==> config.mk <==
export PLATFORM = ihp-sg13g2
export DESIGN_NAME = axis_jtag_multi_v2
export DESIGN_NICKNAME = d
export VERILOG_FILES = /design/src/rtl/axis_jtag_multi_v2.sv
export SDC_FILE = /design/constraint.sdc
export NUM_CORES = 1
export LEC_CHECK = 0
export ABC_AREA = 1
export BUFFER_PORTS_ARGS = -buffer_cell sg13g2_buf_2
export CORE_MARGIN = 22
export CORE_UTILIZATION = 40
export CTS_CLUSTER_SIZE = 8
export DETAILED_ROUTE_END_ITERATION = 16
export HOLD_SLACK_MARGIN = 0.15
export PLACE_DENSITY = 0.62
export SETUP_SLACK_MARGIN = 0.05
export SLEW_MARGIN = 25
export SYNTH_ARGS = -nofsm -noshare
export SYNTH_HDL_FRONTEND = slang
export SYNTH_SLANG_ARGS = --single-unit
export TNS_END_PERCENT = 20
==> constraint.sdc <==
create_clock -name s_axis_aclk -period 1.1 [get_ports s_axis_aclk]
set_input_delay 0 -clock s_axis_aclk [delete_from_list [all_inputs] [get_ports s_axis_aclk]]
set_output_delay 0 -clock s_axis_aclk [all_outputs]
set_load 0.005 [all_outputs]
==> src/rtl/axis_jtag_multi_v2.sv <==
// AXI-Stream command engine that shifts TMS/TDI vectors into one of C_NUM_CHAN JTAG chains
// and returns captured TDO bits. Define AXIS_JTAG_LOOPBACK_EN to make channel 0xFF an internal loopback.
module axis_jtag_multi_v2 #(
    parameter int C_VEC_WIDTH       = 32,
    parameter int C_NUM_CHAN        = 2,
    parameter int C_TCK_CLOCK_RATIO = 4
) (
    input  logic                     s_axis_aclk,
    input  logic                     s_axis_aresetn,
    input  logic [2*C_VEC_WIDTH-1:0] s_axis_tdata,
    input  logic [15:0]              s_axis_tuser,
    input  logic                     s_axis_tvalid,
    output logic                     s_axis_tready,
    input  logic                     s_axis_tlast,
    output logic [C_VEC_WIDTH-1:0]   m_axis_tdata,
    output logic                     m_axis_tvalid,
    input  logic                     m_axis_tready,
    output logic                     m_axis_tlast,
    output logic [C_NUM_CHAN-1:0]    jtag_tck,
    output logic [C_NUM_CHAN-1:0]    jtag_tms,
    output logic [C_NUM_CHAN-1:0]    jtag_tdi,
    input  logic [C_NUM_CHAN-1:0]    jtag_tdo,
    output logic                     busy,
    output logic                     err_chan
);

    localparam int HALF = C_TCK_CLOCK_RATIO / 2;
    localparam int LW   = (C_VEC_WIDTH > 1) ? $clog2(C_VEC_WIDTH) : 1;
    localparam int PW   = (HALF > 1) ? $clog2(HALF) : 1;

    typedef enum logic [1:0] {IDLE, SHIFT_LO, SHIFT_HI, RESP} state_t;

    state_t                 state;
    logic [C_VEC_WIDTH-1:0] tdi_r, tms_r, capture, cap_next, mdata_q;
    logic [LW-1:0]          len_r, bit_cnt, bit_nxt;
    logic [PW-1:0]          phase;
    logic [C_NUM_CHAN-1:0]  sel_mask, tck_q, tms_q, tdi_q, cmd_mask;
    logic                   loop_r, tready_q, mvalid_q, mlast_q, err_q;
    logic [7:0]             cmd_chan, cmd_len;
    logic                   cmd_legal, cmd_loop, phase_last, cap_bit;

    assign cmd_chan   = s_axis_tuser[15:8];
    assign cmd_len    = (s_axis_tuser[7:0] > 8'(C_VEC_WIDTH-1)) ? 8'(C_VEC_WIDTH-1) : s_axis_tuser[7:0];
    assign cmd_legal  = cmd_chan < 8'(C_NUM_CHAN);
`ifdef AXIS_JTAG_LOOPBACK_EN
    assign cmd_loop   = cmd_chan == 8'hFF;
`else
    assign cmd_loop   = 1'b0;
`endif
    assign cmd_mask   = cmd_legal ? (C_NUM_CHAN'(1) << cmd_chan) : '0;
    assign bit_nxt    = bit_cnt + LW'(1);
    assign phase_last = phase == PW'(HALF-1);
    // Loopback reflects the TDI bit; otherwise only the selected chain's TDO contributes.
    assign cap_bit    = loop_r ? tdi_r[bit_cnt] : |(jtag_tdo & sel_mask);

    always_comb begin
        cap_next = capture;
        if (state == SHIFT_HI && phase == '0)
            cap_next[bit_cnt] = cap_bit;
    end

    // NOTE: all state updates use non-blocking assignments so every register samples pre-edge values.
    always_ff @(posedge s_axis_aclk) begin
        if (!s_axis_aresetn) begin
            state    <= IDLE;
            tdi_r    <= '0;
            tms_r    <= '0;
            capture  <= '0;
            mdata_q  <= '0;
            len_r    <= '0;
            bit_cnt  <= '0;
            phase    <= '0;
            sel_mask <= '0;
            tck_q    <= '0;
            tms_q    <= '0;
            tdi_q    <= '0;
            loop_r   <= 1'b0;
            tready_q <= 1'b0;
            mvalid_q <= 1'b0;
            mlast_q  <= 1'b0;
            err_q    <= 1'b0;
        end else begin
            err_q <= 1'b0;
            case (state)
                IDLE: begin
                    tready_q <= 1'b1;
                    if (s_axis_tvalid && tready_q) begin
                        tready_q <= 1'b0;
                        tdi_r    <= s_axis_tdata[C_VEC_WIDTH-1:0];
                        tms_r    <= s_axis_tdata[2*C_VEC_WIDTH-1:C_VEC_WIDTH];
                        len_r    <= cmd_len[LW-1:0];
                        mlast_q  <= s_axis_tlast;
                        bit_cnt  <= '0;
                        phase    <= '0;
                        capture  <= '0;
                        sel_mask <= cmd_mask;
                        loop_r   <= cmd_loop;
                        if (cmd_legal || cmd_loop) begin
                            state <= SHIFT_LO;
                            // Bit 0 goes out with the accept so TCK-low starts the very next cycle.
                            if (cmd_legal) begin
                                tms_q <= s_axis_tdata[C_VEC_WIDTH] ? cmd_mask : '0;
                                tdi_q <= s_axis_tdata[0] ? cmd_mask : '0;
                            end
                        end else begin
                            err_q    <= 1'b1;
                            state    <= RESP;
                            mvalid_q <= 1'b1;
                            mdata_q  <= '0;
                        end
                    end
                end
                SHIFT_LO: begin
                    phase <= phase + PW'(1);
                    if (phase_last) begin
                        phase <= '0;
                        state <= SHIFT_HI;
                        tck_q <= sel_mask;
                    end
                end
                SHIFT_HI: begin
                    capture <= cap_next;
                    phase   <= phase + PW'(1);
                    if (phase_last) begin
                        phase <= '0;
                        tck_q <= '0;
                        if (bit_cnt == len_r) begin
                            state    <= RESP;
                            mvalid_q <= 1'b1;
                            mdata_q  <= cap_next;
                        end else begin
                            bit_cnt <= bit_nxt;
                            state   <= SHIFT_LO;
                            if (!loop_r) begin
                                tms_q <= tms_r[bit_nxt] ? sel_mask : '0;
                                tdi_q <= tdi_r[bit_nxt] ? sel_mask : '0;
                            end
                        end
                    end
                end
                RESP: begin
                    if (m_axis_tready) begin
                        mvalid_q <= 1'b0;
                        tready_q <= 1'b1;
                        state    <= IDLE;
                    end
                end
                default: state <= IDLE;
            endcase
        end
    end

    assign s_axis_tready = tready_q;
    assign m_axis_tdata  = mdata_q;
    assign m_axis_tvalid = mvalid_q;
    assign m_axis_tlast  = mlast_q;
    assign jtag_tck      = tck_q;
    assign jtag_tms      = tms_q;
    assign jtag_tdi      = tdi_q;
    assign busy          = state != IDLE;
    assign err_chan      = err_q;

endmodule

==> ihp-sg13g2_excerpts/config.mk <==
# From ihp-sg13g2/config.mk (excerpt)
# The design's config.mk overrides what is set with ?=.
export DONT_USE_CELLS += \
sg13g2_lgcp_1 \
sg13g2_sighold \
sg13g2_slgcp_1 \
sg13g2_dfrbp_2
export CORE_MARGIN ?= 17.5
export PLACE_DENSITY ?= 0.65
export MIN_ROUTING_LAYER    ?= Metal2
export MAX_ROUTING_LAYER    ?= Metal5
==> ihp-sg13g2_excerpts/tech.lef <==
# From ihp-sg13g2/lef/sg13g2_tech.lef (excerpt)
LAYER Metal2
  TYPE ROUTING ;
  DIRECTION VERTICAL ;
  PITCH 0.48 ;
  WIDTH 0.20 ;
END Metal2
LAYER Metal3
  TYPE ROUTING ;
  DIRECTION HORIZONTAL ;
  PITCH 0.42 ;
  WIDTH 0.20 ;
END Metal3
LAYER Metal4
  TYPE ROUTING ;
  DIRECTION VERTICAL ;
  PITCH 0.48 ;
  WIDTH 0.20 ;
END Metal4
LAYER Metal5
  TYPE ROUTING ;
  DIRECTION HORIZONTAL ;
  PITCH 0.42 ;
  WIDTH 0.20 ;
END Metal5
# From ihp-sg13g2/lef/sg13g2_stdcell.lef (excerpt)
SITE CoreSite
  CLASS CORE ;
  SIZE 0.48 BY 3.78 ;
END CoreSite
==> ihp-sg13g2_excerpts/setRC.tcl <==
# From ihp-sg13g2/setRC.tcl (excerpt)
# kohm/um and pF/um, for estimates until the routed wires are extracted.
set_layer_rc -layer Metal2 -resistance 2.53519E-03 -capacitance 1.69121E-04
set_layer_rc -layer Metal3 -resistance 1.54329E-03 -capacitance 1.82832E-04
set_layer_rc -layer Metal4 -resistance 6.31424E-04 -capacitance 1.66454E-04
set_layer_rc -layer Metal5 -resistance 6.84051E-04 -capacitance 8.57431E-05
set_wire_rc -signal -resistance 2.07259E-03 -capacitance 1.73072E-04
set_wire_rc -clock -resistance 2.48603E-03 -capacitance 1.44812E-04
==> ihp-sg13g2_excerpts/cells.lib <==
/* Parts of the Liberty data used for synthesis and timing (excerpt, values as in the source). It
   holds, for a selection of cell families, the type with the most instances after synthesis (run
   1). Some cells of the worst setup path after layout (run 1) are included. Some of that path's
   arcs have their delay table, in full. Further tables are examples, with their first few index
   points only. Everything else is left out. */
/* ihp-sg13g2/lib/sg13g2_stdcell_typ_1p20V_25C.lib */
library (sg13g2_stdcell_typ_1p20V_25C) {
  delay_model : table_lookup;
  capacitive_load_unit (1,pf);
  leakage_power_unit : "1pW";
  time_unit : "1ns";
  voltage_unit : "1V";
  nom_temperature : 25;
  nom_voltage : 1.2;
  operating_conditions (sg13g2_stdcell_typ_1p20V_25C) {
    process : 1;
    temperature : 25;
    voltage : 1.2;
  }
  lu_table_template (TIMING_DELAY_7x7ds1) {
    variable_1 : input_net_transition;
    variable_2 : total_output_net_capacitance;
  }
  power_lut_template (passive_POWER_7x1ds1) {
    variable_1 : input_transition_time;
  }
  cell (sg13g2_a21oi_1) {
    area : 9.072;
    cell_leakage_power : 114.477;
    pin (Y) {
      direction : "output";
      function : "!((A1*A2)+B1)";
    }
    pin (A1) {
      direction : "input";
      capacitance : 0.00301392;
    }
    pin (A2) {
      direction : "input";
      capacitance : 0.00304949;
    }
    pin (B1) {
      direction : "input";
      capacitance : 0.00287829;
    }
  }
  cell (sg13g2_dfrbpq_1) {
    area : 48.9888;
    cell_leakage_power : 510.516;
    pin (Q) {
      direction : "output";
      function : "IQ";
    }
    pin (CLK) {
      direction : "input";
      capacitance : 0.00276968;
      internal_power () {
        rise_power (passive_POWER_7x1ds1) {
          index_1 ("0.0186, 0.0966, 0.174");
          values ( \
            "0.0110468, 0.0106605, 0.0106869" \
          );
        }
      }
    }
    pin (D) {
      direction : "input";
      capacitance : 0.00141962;
    }
    pin (RESET_B) {
      direction : "input";
      capacitance : 0.00508666;
    }
    ff (IQ,IQN) {
      clear : "RESET_B'";
      clocked_on : "CLK";
      next_state : "D";
    }
  }
  cell (sg13g2_inv_4) {
    area : 10.8864;
    pin (Y) {
      direction : "output";
      function : "!(A)";
      timing () {
        related_pin : "A";
        timing_sense : negative_unate;
        timing_type : combinational;
        cell_fall (TIMING_DELAY_7x7ds1) {
          index_1 ("0.0186, 0.0966, 0.174, 0.3294, 0.6408, 1.263, 2.5074");
          index_2 ("0.001, 0.0936, 0.156, 0.2592, 0.432, 0.72, 1.2");
          values ( \
            "0.0162646, 0.0721143, 0.106943, 0.164463, 0.260761, 0.421334, 0.688736", \
            "0.0319803, 0.117677, 0.155566, 0.214491, 0.310953, 0.471342, 0.73874", \
            "0.0399339, 0.151627, 0.196367, 0.260684, 0.359729, 0.520436, 0.787565", \
            "0.0498548, 0.202455, 0.260076, 0.338028, 0.4494, 0.616963, 0.884761", \
            "0.0632911, 0.277363, 0.355427, 0.458509, 0.59727, 0.791468, 1.07765", \
            "0.0809626, 0.381209, 0.492814, 0.63427, 0.822692, 1.06998, 1.41155", \
            "0.10351, 0.516585, 0.67809, 0.883321, 1.14304, 1.48649, 1.93155" \
          );
        }
      }
    }
    pin (A) {
      direction : "input";
      capacitance : 0.0112211;
    }
  }
  cell (sg13g2_nand2_1) {
    area : 7.2576;
    cell_leakage_power : 81.2456;
    pin (Y) {
      direction : "output";
      function : "!(A*B)";
    }
    pin (A) {
      direction : "input";
      capacitance : 0.00288593;
    }
    pin (B) {
      direction : "input";
      capacitance : 0.00297812;
    }
  }
  cell (sg13g2_nor2b_2) {
    area : 12.7008;
    pin (Y) {
      direction : "output";
      function : "!(A+!B_N)";
      timing () {
        related_pin : "B_N";
        timing_sense : positive_unate;
        timing_type : combinational;
        cell_fall (TIMING_DELAY_7x7ds1) {
          index_1 ("0.0186, 0.0966, 0.174, 0.3294, 0.6408, 1.263, 2.5074");
          index_2 ("0.001, 0.0468, 0.078, 0.1296, 0.216, 0.36, 0.6");
          values ( \
            "0.0700496, 0.129777, 0.165906, 0.225027, 0.323606, 0.48757, 0.760409", \
            "0.10684, 0.167617, 0.203814, 0.262942, 0.361491, 0.525297, 0.798196", \
            "0.131482, 0.193655, 0.229943, 0.288948, 0.387458, 0.551188, 0.823979", \
            "0.167015, 0.232196, 0.268586, 0.327501, 0.425947, 0.58955, 0.86224", \
            "0.215332, 0.287361, 0.323522, 0.382323, 0.480558, 0.643812, 0.916196", \
            "0.274089, 0.357559, 0.395418, 0.454866, 0.552959, 0.715062, 0.986886", \
            "0.34411, 0.448151, 0.490401, 0.55192, 0.649445, 0.813403, 1.08365" \
          );
        }
      }
    }
    pin (A) {
      direction : "input";
      capacitance : 0.00567165;
    }
    pin (B_N) {
      direction : "input";
      capacitance : 0.00268047;
    }
  }
}
Use of the excerpt's cells after synthesis (run 1) --
Cells by type:
- a21oi_1 | number 176, area 1596.7 µm²
- dfrbpq_1 | number 153, area 7495.3 µm²
- nand2_1 | number 122, area 885.4 µm²
- nor2b_2 | number 23, area 292.1 µm²
- inv_4 | number 2, area 21.8 µm²
- types not in the excerpt (26) | number 500, area 4651.9 µm²
- all cells | number 976, area 14943.1 µm²

Worst setup path after layout (run 1), arc by arc --
Extracted parasitics: loads include the wires, and delays are computed at the effective capacitance, not at the whole load.
Start of the path: path kind register to register, launch clock arrival 0.3666 ns
Arc by arc:
- dfrbpq_2 | arc CLK->Q, edges rise->rise, input wire delay 0.0000 ns, slew at the input 0.0268 ns, fanout 2, load 0.0261 pF, cell delay 0.2105 ns
- inv_4 | arc A->Y, edges rise->fall, input wire delay 0.0004 ns, slew at the input 0.0644 ns, fanout 2, load 0.0116 pF, cell delay 0.0338 ns
- nor2_2 | arc B->Y, edges fall->rise, input wire delay 0.0002 ns, slew at the input 0.0222 ns, fanout 2, load 0.0110 pF, cell delay 0.0627 ns
- nand2_2 | arc A->Y, edges rise->fall, input wire delay 0.0001 ns, slew at the input 0.0620 ns, fanout 5, load 0.0265 pF, cell delay 0.1016 ns
- buf_1 | arc A->X, edges fall->fall, input wire delay 0.0006 ns, slew at the input 0.0937 ns, fanout 1, load 0.0088 pF, cell delay 0.1040 ns
- nor2_2 | arc A->Y, edges fall->rise, input wire delay 0.0001 ns, slew at the input 0.0380 ns, fanout 1, load 0.0095 pF, cell delay 0.0712 ns
- buf_8 | arc A->X, edges rise->rise, input wire delay 0.0000 ns, slew at the input 0.0561 ns, fanout 7, load 0.0562 pF, cell delay 0.0950 ns
- buf_8 | arc A->X, edges rise->rise, input wire delay 0.0011 ns, slew at the input 0.0411 ns, fanout 4, load 0.0172 pF, cell delay 0.0731 ns
- a21oi_1 | arc A1->Y, edges rise->fall, input wire delay 0.0001 ns, slew at the input 0.0229 ns, fanout 1, load 0.0028 pF, cell delay 0.0486 ns
- nand3b_1 | arc A_N->Y, edges fall->fall, input wire delay 0.0000 ns, slew at the input 0.0379 ns, fanout 2, load 0.0086 pF, cell delay 0.1310 ns
- nor2b_2 | arc B_N->Y, edges fall->fall, input wire delay 0.0001 ns, slew at the input 0.0966 ns, fanout 1, load 0.0081 pF, cell delay 0.1163 ns
- nor3_2 | arc B->Y, edges fall->rise, input wire delay 0.0001 ns, slew at the input 0.0316 ns, fanout 1, load 0.0038 pF, cell delay 0.0813 ns
At the end point: arrival time 1.4983 ns, data required time 1.3402 ns, path slack -0.1581 ns

==> results of run 1 <==
per-stage QoR:
step | hold slack, ps | setup WS (ps)
5_1_grt | 151 | -260
3_3_place_gp | 163 | -245
4_1_cts | 150 | -131
3_5_place_dp | 166 | -312
6_report | 148 | -158
2_1_floorplan | 99.5 | -83.7
critical path: stages, from the launching register on:
cell and delay (ps):
dfrbpq_2 210, inv_4 30, nor2_2 60, nand2_2 100, buf_1 100, nor2_2 70, buf_8 90, buf_8 70
a21oi_1 50, nand3b_1 130, nor2b_2 120, nor3_2 80
flip-flops by register name, summed over array words and instances, names as in the netlist:
signal	count
tdi_r	32
capture	32
jtag_tck	2
jtag_tdi	2
m_axis_tdata	32
m_axis_tvalid	1
tms_r	32
jtag_tms	2
phase	1
len_r	5
s_axis_tready	1
state	2
m_axis_tlast	1
sel_mask	2
bit_cnt	5
err_chan	1
logic make-up (layout without fill, tap and decap cells):
logic type,after synthesis,in the layout,share of synthesized area
other cells,1,153,0.000486
simple gates,365,365,0.228
buf+inv,175,676,0.0917
compound gates,276,276,0.172
flops,153,153,0.502
xor+xnor,6,6,0.00583
cell usage in the layout, fill, tap and decap left out, types with 7 or more instances in the layout:
cell and n:
buf_2 171, buf_1 162, tiehi 153, dfrbpq_1 145, a21oi_1 143, nand2_1 102
dlygate4sd3_1 102, inv_1 95, buf_8 90, o21ai_1 83, nand3_1 61, a21oi_2 40
nand2_2 32, nor3_2 31, nor2_1 29, nand3b_1 25, nor3_1 24, nor2b_2 24
nor2_2 21, buf_16 20, buf_4 18, inv_2 12, dfrbpq_2 8, a22oi_1 7
report_power, final:
| part | switching [mW] | internal [mW] |
|---|---|---|
| clock | 1.95 | 4.33 |
| sequential | 0.399 | 9.04 |
| combinational | 4.04 | 3.99 |
| total | 6.39 | 17.4 |
repair_timing:
item | CTS | global route
resized for setup | 81 | 98
setup buffers | 27 | 25
hold buffers | 102 | 0
hold endpoints to repair | 84 | 0
setup endpoints to repair | 153 | 153
pin swaps | 37 | 37
final cells by class:
| type | instances | area share |
|---|---|---|
| clock buffer | 49 | 0.0642 |
| clock inverter | 7 | 0.00163 |
| timing repair buffer | 514 | 0.264 |
| multi-input combinational | 647 | 0.275 |
| tie | 153 | 0.0474 |
| sequential | 153 | 0.320 |
| inverter | 106 | 0.0276 |
path summary, 6_finish.rpt:
check,startpoint,end,cells past startpoint
worst max-delay path,state[1],m_axis_tdata[25],11
worst min-delay path,s_axis_tuser[9],err_chan,5
worst max register to register,state[1],m_axis_tdata[25],11
worst min register to register,m_axis_tdata[21],m_axis_tdata[21],2
per-layer routing:
layer,vias up,track usage
Metal4,0,0.000945
Metal5,-,0
Metal1,4541,-
Metal2,3715,0.238
Metal3,201,0.129
==> results.ini, run 1 <==
[global_route]
grt_first_pass_wirelength_um = 57600
track_usage = 0.0890
grt_pass1_vias = 8726
overflow = 0
grt_start_max_net_pins = 17
antenna_found_initial = 0

[synthesis]
synth.most_common_cell = a21oi_1
synth.ff_latch_count = 153
syn_area_um2 = 14900
synth_cell_types = 31
synth_seq_area_share = 0.502
synth_top_area_frac = 0.502
synthFlopType = dfrbpq_1
yosys-top-cells-area = dfrbpq_1 (50%), a21oi_1 (11%), nand2_1 (5.9%)
avgSynthCellArea_um2 = 15.3
yosysWarningCount = 1
synth_top_area_cell = dfrbpq_1
syn-instance-count = 976
ys_top_cells_by_count = a21oi_1 (176), dfrbpq_1 (153), nand2_1 (122), inv_1 (97), o21ai_1 (83)

[clock_tree]
clock_path_buffers = 3
cts_max_level = 5
clk_latency_ps = 370
cts_made_buffers = 49
cts_sinks = 153
cts_tree = done
ctsRootBufferMaster = buf_8
clkSlewWorstSetupHoldPaths_ps = 30

[worst_setup_path]
critPathArrivalTime_ps = 1500
cp-end-kind = flip-flop
critPathLaunchType = flip-flop
reg2reg_slack_ps = -160
critical_path_class = reg -> reg
cp_max_fo = 7
worstPathRequired_ps = 1340

[placed_design]
placed_cells = 1423
dpl_cell_area_um2 = 18900
numPortBuffers = 129
routabilityCongestion = 0.547
hpwl_um = 27200

[timing]
fin_crit_sh = 1.14
clock_skew_ps = 8.35
worst_slack_ps = -158
drv_fanout = 1
hold_violations = 0
final-setup-viol-count = 83
tns_ps = -7370
finalCriticalPeriod_ps = 1260
max_slew.worst_pin.slew_ps = 217
rsz0062_at_grt = true
fmax_mhz = 795
drv_slew = 0
max-slew-margin-rel = 0.914

[flow_run]
maxCapViolCount = 0

[pwr]
p_total_mw = 23.7
leakage_nw = 1000
power.density_nw_per_um2 = 1010
vdd_drop_max_mv = 23.1

[die]
core_area_um2 = 36500
row_count = 50
tap_cells = 0
die_width_um = 237
fp.dieArea_um2 = 56300
initial_core_util = 0.410
die_h_um = 237
ioPinCount = 130

[route]
wl_metal2_um = 21700
routed_wl_um = 37500
drc = 0
drt_iter0_markers = 451
vias = 8457
viasPerCell = 5.19
antenna_left = 0
wl_metal3_um = 14700
wl_per_cell_um = 23.0
route.metal4.wl_um = 1090
dr.pass1.iters = 4
maxUsedRoutingLayer = Metal4

[finish]
fin_nets = 1711
antenna-diode-count = 0
seq_area_um2 = 7510
stdcell_count = 1629
multi_input_area_um2 = 6450
post_route_cells_drive_above_1_share = 0.291
areaGrowthSynthToFinish_pct = 56.8
fillCellCount = 1861
utilization = 0.643
design_area_um2 = 23400

[status]
violations = fanout limit, setup timing
outcome = finished with violations

[min_path]
hold_path_class = in -> reg

Note: power is estimated with default switching activity, not from simulation.
==> inputs of run 2 (changes only) <==
- ABC_AREA: 1 -> not set
==> results.ini, run 2 <==
[clock_tree]
cts_sinks = 153  ; unchanged
ctsRootBufferMaster = buf_8  ; unchanged
cts_made_buffers = 49  ; unchanged
clk_latency_ps = 370  ; about the same
cts_tree = done  ; unchanged
clock_path_buffers = 3  ; unchanged
clkSlewWorstSetupHoldPaths_ps = 30  ; about the same
cts_max_level = 5  ; unchanged
ctsHoldBuffers = 82  ; was 102

[worst_setup_path]
worstPathRequired_ps = 1350  ; was 1340 ps
r2r_start = bit_cnt[0]  ; was state[1]
r2r-end = capture[9]  ; was m_axis_tdata[25]
reg2reg_slack_ps = -210  ; was -160 ps
worstRegToRegCells = 11  ; unchanged
critPathLaunchType = flip-flop  ; unchanged
critPathArrivalTime_ps = 1560  ; was 1500 ps
critical_path_class = reg -> reg  ; unchanged
cp-end-kind = flip-flop  ; unchanged
cp_max_fo = 7  ; unchanged
crit_start = bit_cnt[0]  ; was state[1]

[synthesis]
synth.ff_latch_count = 153  ; unchanged
yosysWarningCount = 1  ; unchanged
yosys-top-cells-area = dfrbpq_1 (50%), a21oi_1 (9.4%), nand2_1 (8.7%)  ; was dfrbpq_1 (50%), a21oi_1 (11%), nand2_1 (5.9%)
synth_seq_area_share = 0.499  ; was 0.502
ys_top_cells_by_count = nand2_1 (180), a21oi_1 (155), dfrbpq_1 (153), o21ai_1 (60), nor2_1 (57)  ; was a21oi_1 (176), dfrbpq_1 (153), nand2_1 (122), inv_1 (97), o21ai_1 (83)
syn_area_um2 = 15000  ; was 14,900 um2
synth_top_area_cell = dfrbpq_1  ; unchanged
avgSynthCellArea_um2 = 16.0  ; was 15.3 um2
synth_cell_types = 32  ; was 31
syn-instance-count = 938  ; was 976
synth_top_area_frac = 0.499  ; was 0.502
synth.most_common_cell = nand2_1  ; was a21oi_1
synthFlopType = dfrbpq_1  ; unchanged

[finish]
antenna-diode-count = 0  ; unchanged
final_cell_mix = buf_2 (174), tiehi (153), nand2_1 (149), dfrbpq_1 (145), buf_1 (137)  ; was buf_2 (171), buf_1 (162), tiehi (153), dfrbpq_1 (145), a21oi_1 (143)
utilization = 0.617  ; was 0.643
post_route_cells_drive_above_1_share = 0.289  ; was 0.291
design_area_um2 = 23000  ; was 23,400 um2
final_common_cell = buf_2  ; unchanged
areaGrowthSynthToFinish_pct = 53.1  ; was 56.8%
fin_nets = 1603  ; was 1,711

[timing]
fmax_mhz = 764  ; was 795 MHz
finalCriticalPeriod_ps = 1310  ; was 1260 ps
max_slew.worst_pin.slew_ps = 282  ; was 217 ps
rsz0062_at_grt = true  ; unchanged
clock_skew_ps = 6.42  ; was 8.35 ps
tns_ps = -9480  ; was -7370 ps
hold_violations = 0  ; unchanged
drv_fanout = 1  ; unchanged
fin_crit_sh = 1.19  ; was 1.14
final-setup-viol-count = 122  ; was 83
hold_ws_ps = 94.1  ; was 148 ps
worst_slack_ps = -208  ; was -158 ps
drv_slew = 0  ; unchanged
max-slew-margin-rel = 0.887  ; was 0.914

[status]
outcome = finished with violations  ; unchanged
violations = fanout limit, setup timing  ; unchanged

[min_path]
hold_path_depth = 7  ; was 5
hold_path_class = in -> reg  ; unchanged
min_to = sel_mask[0]  ; was err_chan
hp-start = s_axis_tuser[14]  ; was s_axis_tuser[9]

[die]
initial_core_util = 0.403  ; was 0.410
core_area_um2 = 37300  ; was 36,500 um2
ioPinCount = 130  ; unchanged
die_width_um = 238  ; was 237 um
row_count = 51  ; was 50
fp.dieArea_um2 = 56500  ; was 56,300 um2
tap_cells = 0  ; unchanged
die_h_um = 238  ; was 237 um

[route]
vias = 8269  ; was 8,457
antenna_left = 0  ; unchanged
drt_iter0_markers = 438  ; was 451
drc = 0  ; unchanged
wl_per_cell_um = 24.4  ; was 23.0 um
dr.pass1.iters = 4  ; unchanged
wl_metal2_um = 20600  ; was 21,700 um
viasPerCell = 5.44  ; was 5.19
routed_wl_um = 37100  ; was 37,500 um
wl_metal3_um = 15300  ; was 14,700 um
route.metal4.wl_um = 1140  ; was 1090 um

[placed_design]
numPortBuffers = 129  ; unchanged
hpwl_um = 26900  ; was 27,200 um
dpl_cell_area_um2 = 18600  ; was 18,900 um2
routabilityCongestion = 0.544  ; was 0.547
dpl_worst_slack_ps = -346  ; was -312 ps

[global_route]
antenna_found_initial = 0  ; unchanged
overflow = 0  ; unchanged
grt_start_max_net_pins = 17  ; unchanged
grt_pass1_vias = 8779  ; was 8,726
grt_first_pass_wirelength_um = 58400  ; was 57,600 um
track_usage = 0.0871  ; was 0.0890

[pwr]
vdd_drop_max_mv = 26.8  ; was 23.1 mV
power.density_nw_per_um2 = 973  ; was 1010 nW/um2
leakage_nw = 1070  ; was 1000 nW

[flow_run]
maxCapViolCount = 0  ; unchanged

run 2: cell types whose count changed after synthesis, sizes merged, moves of 11 or more:
cell | before | now
nand4 | 0 | 45
nand2 | 134 | 181
and2 | 1 | 12
nand3b | 25 | 5
a21oi | 183 | 158
nand3 | 61 | 12
o21ai | 83 | 60
inv | 106 | 12
buf | 69 | 88
mux2 | 0 | 24
nor2b | 27 | 10
run 2: kinds of logic after synthesis:
| kind of cell | Yosys count | share of synthesized area |
|---|---|---|
| AO/OA/AOI/OAI | 247 | 0.156 |
| other | 1 | 0.000483 |
| XOR/XNOR | 6 | 0.00580 |
| AND/OR/NAND/NOR | 407 | 0.240 |
| buffers and inverters | 100 | 0.0691 |
| multiplexers | 24 | 0.0290 |
| flip-flops | 153 | 0.499 |
run 2: routing by layer:
metal	share of wire	vias to the layer above	track usage
Metal1	-	4406	-
Metal2	0.56	3685	0.223
Metal3	0.41	178	0.133
Metal4	0.031	0	0.00184
Metal5	0	-	0
run 2: where the power goes:
group,switching (mW),internal [mW]
clock network,1.93,4.33
logic,3.29,3.70
registers,0.355,8.77
run 2: final cells by class:
type                    instances  area, um2
fillers                      1926      14300
inverters                      12       72.6
tie cells                     153       1110
clock buffers                  49       1500
clock inverters                 7       38.1
flip-flops and latches        153       7510
repair buffers                463       5740
multi-input cells             684       7020
run 2: worst max-delay path by stage:
stage | end | slack, ps
final | capture[9] | -210
after global placement | jtag_tdi[0] | -320
after detailed placement | jtag_tdi[0] | -350
after global routing | m_axis_tdata[3] | -300
after floorplan | m_axis_tdata[10] | -160
after CTS | jtag_tdi[0] | -200
run 2: timing repair:
item / CTS / global route
setup buffers: 28 / 11
pin swaps: 98 / 31
endpoints found under the hold margin: 107 / 4
setup endpoints to repair: 149 / 152
gates resized for setup: 164 / 29
run 2: metrics by stage:
stage                     total power [mW]  std cells
after floorplan                       12.2       1090
after global placement                14.4       1353
after detailed placement              14.5       1353
after CTS                             22.2       1517
after global routing                  23.4       1521
final                                 22.4       1521
run 2: worst max-delay path, stage by stage (launching register included):
cell and delay [ps]:
dfrbpq_2 210, buf_8 90, nor2b_2 130, buf_1 90
buf_2 80, nand3_1 100, buf_8 120, buf_1 70
nor3_2 120, nor3_2 70, a21oi_1 80, nor2_1 40
